`config.mk`:
```
export PLATFORM = ihp-sg13g2
export DESIGN_NAME = cola_buyer_fsm
export DESIGN_NICKNAME = d
export VERILOG_FILES = /design/src/rtl/cola_buyer_fsm.sv
export SDC_FILE = /design/constraint.sdc
export NUM_CORES = 1
export LEC_CHECK = 0
export BUFFER_PORTS_ARGS = -buffer_cell sg13g2_buf_2
export CORE_UTILIZATION = 55
export CTS_CLUSTER_DIAMETER = 120
export DETAILED_ROUTE_END_ITERATION = 10
export PLACE_DENSITY = 0.93
export SLEW_MARGIN = 40
export SYNTH_ARGS = -nofsm -noshare
export SYNTH_HDL_FRONTEND = slang
export SYNTH_SLANG_ARGS = --single-unit
```
`constraint.sdc`:
```
create_clock -name sys_clk -period 3 [get_ports sys_clk]
set_input_delay 0 -clock sys_clk [delete_from_list [all_inputs] [get_ports sys_clk]]
set_output_delay 0 -clock sys_clk [all_outputs]
set_load 0.01 [all_outputs]
```
`src/rtl/cola_buyer_fsm.sv`:
```
// Customer-side coin payer for the cola vending machine: pays PRICE in coin pulses, then waits for cola/change.
// Optional per-coin and per-cola statistics counters are built when COIN_STAT_EN is defined.
module cola_buyer_fsm #(
  parameter int unsigned PRICE   = 5,
  parameter int unsigned GAP_CYC = 2,
  parameter int unsigned TIMEOUT = 16
) (
  input  logic        sys_clk,
  input  logic        sys_rst,
  input  logic        buy_req,
  input  logic [1:0]  pay_mode,
  input  logic        pi_cola,
  input  logic        pi_money,
  output logic        po_money_half,
  output logic        po_money_one,
  output logic        busy,
  output logic        done,
  output logic        err,
  output logic        change_rcvd,
  output logic [4:0]  paid_units,
  output logic [15:0] stat_half_cnt,
  output logic [15:0] stat_one_cnt,
  output logic [15:0] stat_cola_cnt
);

  typedef enum logic [2:0] {
    S_IDLE,
    S_COIN,
    S_GAP,
    S_WAIT_COLA,
    S_DONE,
    S_ERR
  } state_t;

  state_t      state_q, state_d;
  logic [1:0]  mode_q, mode_d;
  logic [3:0]  remaining_q, remaining_d;
  logic [4:0]  paid_q, paid_d;
  logic [3:0]  gap_q, gap_d;
  logic [7:0]  timer_q, timer_d;
  logic        chg_flag_q, chg_flag_d;
  logic        chg_rcvd_q, chg_rcvd_d;

  logic        one_sel;
  logic [3:0]  coin_rem;

  always_ff @(posedge sys_clk or posedge sys_rst) begin
    if (sys_rst) begin
      state_q     <= S_IDLE;
      mode_q      <= 2'd0;
      remaining_q <= 4'd0;
      paid_q      <= 5'd0;
      gap_q       <= 4'd0;
      timer_q     <= 8'd0;
      chg_flag_q  <= 1'b0;
      chg_rcvd_q  <= 1'b0;
    end else begin
      state_q     <= state_d;
      mode_q      <= mode_d;
      remaining_q <= remaining_d;
      paid_q      <= paid_d;
      gap_q       <= gap_d;
      timer_q     <= timer_d;
      chg_flag_q  <= chg_flag_d;
      chg_rcvd_q  <= chg_rcvd_d;
    end
  end

  // Mode 2 always pays one-yuan (may overpay); modes 0/3 are greedy; mode 1 is half-only.
  always_comb begin
    one_sel = (mode_q == 2'd2) || ((mode_q != 2'd1) && (remaining_q >= 4'd2));
    if (one_sel) begin
      coin_rem = (remaining_q >= 4'd2) ? (remaining_q - 4'd2) : 4'd0;
    end else begin
      coin_rem = remaining_q - 4'd1;
    end
  end

  always_comb begin
    state_d     = state_q;
    mode_d      = mode_q;
    remaining_d = remaining_q;
    paid_d      = paid_q;
    gap_d       = gap_q;
    timer_d     = timer_q;
    chg_flag_d  = chg_flag_q;
    chg_rcvd_d  = chg_rcvd_q;
    case (state_q)
      S_IDLE: begin
        if (buy_req) begin
          mode_d      = pay_mode;
          remaining_d = 4'(PRICE);
          paid_d      = 5'd0;
          chg_flag_d  = 1'b0;
          chg_rcvd_d  = 1'b0;
          state_d     = S_COIN;
        end
      end
      S_COIN: begin
        remaining_d = coin_rem;
        paid_d      = paid_q + (one_sel ? 5'd2 : 5'd1);
        if (coin_rem == 4'd0) begin
          timer_d = 8'd0;
          state_d = S_WAIT_COLA;
        end else if (GAP_CYC > 0) begin
          gap_d   = 4'd0;
          state_d = S_GAP;
        end else begin
          state_d = S_COIN;
        end
      end
      S_GAP: begin
        if (gap_q == 4'(GAP_CYC - 1)) begin
          state_d = S_COIN;
        end else begin
          gap_d = gap_q + 4'd1;
        end
      end
      S_WAIT_COLA: begin
        if (pi_money) begin
          chg_flag_d = 1'b1;
        end
        if (pi_cola) begin
          chg_rcvd_d = chg_flag_q | pi_money;
          state_d    = S_DONE;
        end else if (timer_q == 8'(TIMEOUT - 1)) begin
          chg_rcvd_d = 1'b0;
          state_d    = S_ERR;
        end else begin
          timer_d = timer_q + 8'd1;
        end
      end
      S_DONE:  state_d = S_IDLE;
      S_ERR:   state_d = S_IDLE;
      default: state_d = S_IDLE;
    endcase
  end

  always_comb begin
    po_money_one  = (state_q == S_COIN) && one_sel;
    po_money_half = (state_q == S_COIN) && !one_sel;
    busy          = (state_q != S_IDLE);
    done          = (state_q == S_DONE);
    err           = (state_q == S_ERR);
    change_rcvd   = chg_rcvd_q;
    paid_units    = paid_q;
  end

`ifdef COIN_STAT_EN
  logic [15:0] stat_half_q, stat_half_d;
  logic [15:0] stat_one_q, stat_one_d;
  logic [15:0] stat_cola_q, stat_cola_d;

  always_comb begin
    stat_half_d = stat_half_q + (po_money_half ? 16'd1 : 16'd0);
    stat_one_d  = stat_one_q + (po_money_one ? 16'd1 : 16'd0);
    stat_cola_d = stat_cola_q + (done ? 16'd1 : 16'd0);
  end

  always_ff @(posedge sys_clk or posedge sys_rst) begin
    if (sys_rst) begin
      stat_half_q <= 16'd0;
      stat_one_q  <= 16'd0;
      stat_cola_q <= 16'd0;
    end else begin
      stat_half_q <= stat_half_d;
      stat_one_q  <= stat_one_d;
      stat_cola_q <= stat_cola_d;
    end
  end

  assign stat_half_cnt = stat_half_q;
  assign stat_one_cnt  = stat_one_q;
  assign stat_cola_cnt = stat_cola_q;
`else
  assign stat_half_cnt = 16'd0;
  assign stat_one_cnt  = 16'd0;
  assign stat_cola_cnt = 16'd0;
`endif

endmodule

```
==> results of run 1 <==
synthesized netlist by cell type, types with 3 or more instances:
master,count
a21o_1,4
a21oi_1,9
a22oi_1,10
and2_1,9
buf_1,49
buf_2,4
dfrbpq_1,28
inv_1,23
nand2_1,10
nand2b_1,6
nand3_1,7
nor2_1,20
nor2b_1,4
nor3_1,5
nor4_1,3
o21ai_1,31
cell families (layout without fill, tap and decap cells):
kind of cell | after synthesis | after routing | synth area share, %
buf+inv | 78 | 56 | 17.3
simple gates | 77 | 77 | 21.3
compound gates | 56 | 56 | 16.9
flops | 28 | 28 | 42.0
xor+xnor | 3 | 3 | 1.33
mux | 2 | 2 | 1.11
other cells | 1 | 48 | 0.222
worst max-delay path, delay by kind of cell, from the launching register on:
family	cells	cell delay, ps
AOI/OAI and AO/OA	2	490
DFF	1	240
and+or+nand+nor	3	410
metrics by stage:
stage / total power (W) / setup WS [ps] / hold slack (ps)
4_1_cts: 0.00140 / 1730 / 12.7
6_report: 0.00140 / 1720 / 9.44
2_1_floorplan: 0.00115 / 2000 / 111
3_5_place_dp: 0.00126 / 1750 / 198
5_1_grt: 0.00149 / 1570 / 19.4
3_3_place_gp: 0.00124 / 1760 / 201
worst max path at each step:
stage / start / end / slack, ps
finish: state_q[1] / timer_q[7] / 1720
global placement: state_q[1] / timer_q[7] / 1760
floorplan: remaining_q[1] / paid_units[3] / 2000
CTS: state_q[1] / timer_q[7] / 1730
detailed placement: state_q[1] / timer_q[1] / 1750
global route: state_q[1] / timer_q[7] / 1570
area by class of cell:
type                    count  area [µm²]
multi-input cells         138        1330
clock buffers               5        72.6
inverters                  23         125
tie cells                  48         348
repair buffers             28         252
flip-flops and latches     28        1370
fillers                   324        2310
flip-flops by register name (all words and copies together) (netlist names):
signal and flops:
state_q 3, gap_q 4, change_rcvd 1, timer_q 8, chg_flag_q 1, paid_units 5, remaining_q 4, mode_q 2
layout by cell type (no fill, tap or decap):
cell type,Yosys,final
and4_1,1,1
xnor2_1,2,2
tielo,1,48
nand3b_1,2,2
or3_1,1,1
dlygate4sd3_1,0,2
or2_1,1,1
and2_1,9,9
nand3_1,7,7
or4_1,1,1
xor2_1,1,1
nor2_1,20,20
inv_1,23,23
or3_2,1,1
buf_2,4,17
a21oi_1,9,9
mux2_1,2,2
nand2_1,10,10
nor4_1,3,3
a22oi_1,10,10
buf_4,0,5
buf_1,49,9
nand2_2,2,2
dfrbpq_1,28,28
nand2b_1,6,6
a21oi_2,1,1
nand4_1,2,2
nor3_1,5,5
nor2b_1,4,4
nor3_2,1,1
a221oi_1,1,1
a21o_1,4,4
and3_1,1,1
o21ai_1,31,31
where the power goes:
part	internal (W)	switching [W]	total, W
clock	0.0000617	0.0000768	0.000139
combinational	0.000202	0.000312	0.000514
sequential	0.000673	0.0000768	0.000750
per-layer routing:
| layer | part of all wire, % | GRT usage (%) | up-vias |
|---|---|---|---|
| Metal1 | - | - | 797 |
| Metal2 | 55 | 19.0 | 638 |
| Metal3 | 40 | 9.20 | 47 |
| Metal4 | 4.2 | 0 | 0 |
| Metal5 | 0 | 0 | - |
==> metrics.txt, run 1 <==
cts hold-fix bufs 2; PD cells ~400 nW/µm²; Max-cap violations 0; Final HPWL DP about 4800 µm; Metal4 wire length 255 µm; RSZ-0062 raised after global routing false; CP Class reg2reg; Nets 279; ys flop type dfrbpq_1; main area contributors after synthesis dfrbpq_1 42%, buf_1 11%, o21ai_1 8.6%, nor2_1 4.4%, inv_1 3.8%; DR DRC count 0; Crit path top cell by count o21ai_1; initial DRC count between 100 and 150; Setup crit start kind flip-flop; DRT Wirelength between 6000 and 7000 µm; clk slew on worst S/H paths around 50 ps; yosys warns 1; CP arrival approximately 1400 ps; initial core utilization 56.3%; DRT antenna net count 0; HP Class in2reg; RR Startpoint state_q[1]; router iterations before antenna repair 4; RD Place Congestion about 0.56; final setup TNS 0 ps; cell area after layout 3500 µm²; reg2reg end timer_q[7]; post-synthesis sequential area ratio 42.0%; Synth Cell Area around 3300 µm²; setup bufs post-CTS 0; Final Util approximately three fifths; Final Slew Violations 0; Area Overhead vs Synth 6.94%; Slowest-stage cell, CP o21ai_1; number of setup violations in the final report 0; Die W about 110 µm; Post-CTS Resized 0; hold_sp pi_money; GR Util All Layers under 10%; first-pass GRT wire length 9370 µm; crit-path max FO 8; CTS Sinks 28; pin count of the biggest net entering global routing 9; Non-Filler Instances 270; H-tree levels 2; leak pwr 156 nW; CTS tree built; Reg2Reg Setup Slack between 1500 and 2000 ps; std cell rows 20; Worst Hold End chg_flag_q; cells on worst reg2reg path 5; core area between 5000 and 6000 µm²; crit-path max cell delay 370 ps; status finished clean; CP Data Required Time ~3000 ps; placed cells around 260; Metal2 WL ~3300 µm; Slew @ Worst Pin 435 ps; ant diodes 0; clock insertion delay at the later pin of the skew report 200 ps; via count between 1000 and 1500; CP cell instances nor2b_1 > and2_1 > nand3_1 > o21ai_1 > o21ai_1; Yosys reg bits 28; initial antenna violation count 0; Netlist cell types 33; Mapped Avg Cell Area about 13 µm²; Final Hold Viols 0; number of global-route vias before repair about 1500; TAP cells 0; wire length on Metal3 around 2400 µm; chip height approximately 110 µm; Final Cycle Share a little over two fifths; Peak VDD IR between 2 and 2.5 mV; share of cells above drive strength 1 10.0%; slew margin rel. between 80 and 90%; post-synth top area share between 40% and 50%; Cell Area, Placed approximately 3400 µm²; CTS max path bufs 2; synthesized instance count ~250; area leader, netlist dfrbpq_1; CTS Buf Count 5; max-fanout violation count 0; Max Freq ~780 MHz; drt wl/cell between 20 and 25 µm; CP Capture Type flip-flop; Port Buffers 17; total grt overflow 0; min Tclk post-route around 1300 ps; Vias/cell 5.49; clock root buffer buf_4; hold path depth 3; Worst Skew 5.01 ps; die area between 10000 and 15000 µm²; Ports 66
Note: power is estimated with default switching activity, not from simulation.
==> run 2, diff against run 1 <==
--- a/config.mk
+++ b/config.mk
@@ -6,10 +6,10 @@
 export NUM_CORES = 1
 export LEC_CHECK = 0
 export BUFFER_PORTS_ARGS = -buffer_cell sg13g2_buf_2
-export CORE_UTILIZATION = 55
+export CORE_UTILIZATION = 52
 export CTS_CLUSTER_DIAMETER = 120
 export DETAILED_ROUTE_END_ITERATION = 10
-export PLACE_DENSITY = 0.93
+export PLACE_DENSITY = 0.88
 export SLEW_MARGIN = 40
 export SYNTH_ARGS = -nofsm -noshare
 export SYNTH_HDL_FRONTEND = slang
==> constraint.sdc (replaced) <==
create_clock -name sys_clk -period 1.22 [get_ports sys_clk]
set_input_delay 0 -clock sys_clk [delete_from_list [all_inputs] [get_ports sys_clk]]
set_output_delay 0 -clock sys_clk [all_outputs]
set_load 0.01 [all_outputs]
==> metrics.txt, run 2 (synthesized netlist as in run 1, its figures left out) <==
status finished clean; Final Hold Viols 0; CTS tree built; Final Slew Violations 0; CP Data Required Time between 1000 and 1500 ps; HP Class in2reg; Slew @ Worst Pin 270 ps; Vias/cell around 5.4; Int Power ~0.0024 W; DR DRC count 0; Sw Ratio roughly 32%; pin count of the biggest net entering global routing 9; core area a little under 6000 µm²; ant diodes 0; Gate power share between 30% and 40%; max-fanout violation count 0; first-pass GRT wire length slightly above 9000 µm; largest register by flop count timer_q; GR Util All Layers 6.36%; CTS Sinks 28; Die W 114 µm; DRT antenna net count 0; initial DRC count 52; leak pwr between 150 and 200 nW; Fillers 320; min Tclk post-route 1120 ps; final setup TNS 0 ps; most frequent cells in the layout 48 x tielo, 31 x o21ai_1, 27 x dfrbpq_1; max FFs per register 8; number of setup violations in the final report 0; Ports 66; setup bufs post-CTS 0; clock root buffer buf_4; total grt overflow 0; chip height around 110 µm; Port Buffers 17; post-place setup slack around 98 ps; CP Capture Type flip-flop; std cell rows 20; share of cells above drive strength 1 roughly 13%; die area between 10000 and 15000 µm²; Peak VDD IR 5.13 mV; Max Freq ~890 MHz; initial antenna violation count 0; H-tree levels 2; CP arrival approximately 1200 ps; Max-cap violations 0; CTS max path bufs 2; Area Overhead vs Synth 9.38%; TAP cells 0; Non-Filler Instances approximately 280; commonest non-fill, non-tap cell in the layout tielo; CP Class reg2reg; clock insertion delay at the later pin of the skew report 190 ps; CTS Buf Count 5; placed cells approximately 270; number of global-route vias before repair 1500; hold path depth 3; slew margin rel. 89.2%; PD cells slightly below 1000 nW/µm²; crit-path max FO 6; Final Cycle Share between 90% and 100%; clk slew on worst S/H paths about 50 ps; initial core utilization between 50% and 60%; Tot Pwr 0.00348 W; cells on worst reg2reg path 5; DRT Wirelength 5890 µm; Clock Power Share around a tenth; Setup crit start kind flip-flop; via count 1489; Worst Skew between 1.5 and 2 ps; Final HPWL DP around 4600 µm; RD Place Congestion between 0.5 and 0.6; Flop pwr share 53.3%; Final WS setup between 90 and 100 ps; drt wl/cell around 21 µm; Switch Pwr 0.00112 W; Nets about 290; router iterations before antenna repair 4
[run 2: what timing repair did]
| action | 4_1_cts | 5_1_grt |
|---|---|---|
| gates resized for setup | 0 | 5 |
| endpoints found under the hold margin | 2 | 1 |
| hold buffers | 2 | 1 |
| setup endpoints to repair | 0 | 11 |
[run 2: power groups by stage]
stage               clock network (W)  logic, W  registers, W
finish                       0.000332   0.00129       0.00185
global route                 0.000377   0.00145       0.00190
CTS                          0.000344   0.00127       0.00185
detailed placement                  0   0.00124       0.00187
global placement                    0   0.00121       0.00186
floorplan                           0   0.00102       0.00182
[run 2: area by class of cell]
cell class,instances,area (µm²),area share [%]
Sequential cell,28,1370,38.4
Timing Repair Buffer,35,321,8.98
Inverter,23,125,3.50
Multi-Input combinational cell,138,1340,37.3
Tie cell,48,348,9.74
Clock buffer,5,72.6,2.03
[run 2: final timing paths]
check	startpoint	endpoint	slack (ps)
setup / recovery	mode_q[0]	paid_units[3]	100
hold / removal	pi_cola	change_rcvd	20
setup reg to reg	mode_q[0]	paid_units[3]	100
hold reg to reg	paid_units[1]	paid_units[1]	320
max in group asynchronous	sys_rst	gap_q[2]	750
min in group asynchronous	sys_rst	paid_units[4]	170
[run 2: metal layers]
metal / GRT usage (%) / routed length, µm / vias up
Metal1: - / - / 807
Metal2: 16.6 / 3240 / 637
Metal3: 9.64 / 2460 / 45
Metal4: 0.0370 / 185 / 0
Metal5: 0 / 0 / -
[run 2: critical path, cell delays in order (launching register included)]
cell and delay (ps):
dfrbpq_1 220, nor2b_1 220, a21oi_2 70, o21ai_1 250, or3_2 170, a22oi_1 80
[run 2: per-stage QoR]
stage | hold slack, ps | cell area [µm²] | util (%)
after detailed placement | 204 | 3440 | 57.8
final | 21.4 | 3580 | 60.1
after global placement | 197 | 3440 | 57.8
after CTS | 3.10 | 3550 | 59.6
after global routing | 14.2 | 3580 | 60.1
after floorplan | 111 | 3610 | -
==> run 3, diff against run 2 <==
--- a/config.mk
+++ b/config.mk
@@ -6,10 +6,10 @@
 export NUM_CORES = 1
 export LEC_CHECK = 0
 export BUFFER_PORTS_ARGS = -buffer_cell sg13g2_buf_2
-export CORE_UTILIZATION = 52
+export CORE_UTILIZATION = 47
 export CTS_CLUSTER_DIAMETER = 120
 export DETAILED_ROUTE_END_ITERATION = 10
-export PLACE_DENSITY = 0.88
+export PLACE_DENSITY = 0.85
 export SLEW_MARGIN = 40
 export SYNTH_ARGS = -nofsm -noshare
 export SYNTH_HDL_FRONTEND = slang
==> constraint.sdc (replaced) <==
create_clock -name sys_clk -period 0.9 [get_ports sys_clk]
set_input_delay 0 -clock sys_clk [delete_from_list [all_inputs] [get_ports sys_clk]]
set_output_delay 0 -clock sys_clk [all_outputs]
set_load 0.01 [all_outputs]
==> metrics.txt, run 3 (synthesized netlist as in run 1, its figures left out) <==
Peak VDD IR 7.10 mV; H-tree levels 2; top routing layer used Metal4; CP arrival approximately 1200 ps; commonest non-fill, non-tap cell in the layout buf_1; CP bufs+invs 1; placed cells approximately 320; die area ~14000 µm²; CTS max path bufs 2; core area 6590 µm²; total grt overflow 0; initial DRC count 144; Ports 66; Final HPWL DP ~5500 µm; pin count of the biggest net entering global routing 9; Metal4 wire length slightly above 600 µm; Setup crit start kind flip-flop; std cell rows 21; crit-path max FO 8; DR DRC count 0; largest register by flop count timer_q; CP cell instances nor3_2 > nand3_1 > a22oi_1 > o21ai_1 > buf_4 > o21ai_1; slew margin rel. roughly 90%; Reg2Reg Setup Slack -190 ps; Final Util 66.3%; clock insertion delay at the later pin of the skew report roughly 200 ps; RD Place Congestion about 0.53; final setup TNS -2840 ps; share of cells above drive strength 1 23.1%; failing checks setup timing; initial core utilization 49.6%; RSZ-0062 raised after global routing true; min Tclk post-route 1090 ps; max-fanout violation count 0; Slew @ Worst Pin ~220 ps; CP Data Required Time 960 ps; PD cells 1390 nW/µm²; first-pass GRT wire length between 10000 and 15000 µm; Port Buffers 17; Metal2 WL around 4400 µm; router iterations before antenna repair 4; chip height ~120 µm; clk slew on worst S/H paths approximately 50 ps; GR Util All Layers slightly below 8%; drt wl/cell between 20 and 25 µm; delay-heaviest family, CP simple AND/OR/NAND/NOR gates; Nets about 360; CTS tree built; leak pwr 171 nW; HP Class in2reg; Area Overhead vs Synth 33.7%; TAP cells 0; Final WS setup -192 ps; Final Hold Viols 0; Cell Area, Placed between 3000 and 4000 µm²; Final Cycle Share 121%; status complete, but fails checks; ant diodes 0; CTS Buf Count 5; clock root buffer buf_4; via count about 1900; Slowest-stage cell, CP dfrbpq_2; number of global-route vias before repair around 1800; DRT Wirelength between 7000 and 8000 µm; most frequent cells in the layout 65 x buf_1, 48 x tielo, 31 x o21ai_1; number of setup violations in the final report 25; cell area after layout between 4000 and 5000 µm²; Crit path top cell by count o21ai_1; initial antenna violation count 0; CP Capture Type flip-flop; wire length on Metal3 ~3000 µm; Worst Skew around 9 ps; Non-Filler Instances 350; Max Freq 916 MHz; crit-path max cell delay around 200 ps; Final Slew Violations 0; max FFs per register 8; Die W around 120 µm; DRT antenna net count 0; CP Class reg2reg; Vias/cell about 5.4; CTS Sinks 28; Hold Slack between 2 and 3 ps; Max-cap violations 0
==> run 3: cell types whose count changed in the layout (fill, tap and decap cells not counted), moves of 4 or more <==
cell / before / now
buf_2: 22 / 29
buf_1: 10 / 65
nor2_1: 20 / 16
a21oi_1: 9 / 4
dfrbpq_2: 1 / 10
buf_4: 5 / 9
nor2_2: 0 / 4
dfrbpq_1: 27 / 18
buf_8: 0 / 8
a21oi_2: 1 / 6
==> run 3: worst reg2reg max path: cells and delay by family (launching register included) <==
kind | cells | stage delay [ps]
simple gates | 2 | 320
flops | 1 | 200
buf+inv | 1 | 100
compound gates | 3 | 320
==> run 3: final timing paths <==
| kind | endpoint | from | cells after the start |
|---|---|---|---|
| worst max register to register | timer_q[3] | remaining_q[2] | 6 |
| worst min register to register | change_rcvd | change_rcvd | 2 |
| max in group asynchronous | mode_q[0] | sys_rst | 3 |
| worst max-delay path | timer_q[3] | remaining_q[2] | 6 |
| worst min-delay path | change_rcvd | pi_cola | 3 |
| min in group asynchronous | timer_q[4] | sys_rst | 2 |
==> run 3: what timing repair did <==
action	in CTS	in global routing
setup buffers	28	5
pin swaps	23	11
hold buffers	1	1
endpoints found under the hold margin	1	1
gates resized for setup	31	10
setup endpoints to repair	25	29
==> run 3: layout make-up <==
cell class / count / area (µm²)
Fill cell: 308 / 2220
Clock buffer: 8 / 94.3
Tie cell: 48 / 348
Timing Repair Buffer: 105 / 992
Inverter: 23 / 125
Sequential cell: 28 / 1390
Multi-Input combinational cell: 138 / 1420
==> run 3: power by group <==
| group | internal [W] | switching [W] |
|---|---|---|
| combinational | 0.00151 | 0.00154 |
| sequential | 0.00228 | 0.000228 |
| clock | 0.000243 | 0.000278 |
| total | 0.00403 | 0.00205 |
==> run 3: stage by stage <==
step	worst slack, ps	power (W)
2_1_floorplan	-99.1	0.00395
3_3_place_gp	-64.0	0.00461
3_5_place_dp	-163	0.00473
4_1_cts	-125	0.00579
5_1_grt	-233	0.00643
6_report	-192	0.00608
==> run 3: metal layers <==
metal	GRT usage, %	vias up
Metal4	0.440	0
Metal1	-	956
Metal3	10.2	94
Metal2	21.9	835
Metal5	0	-
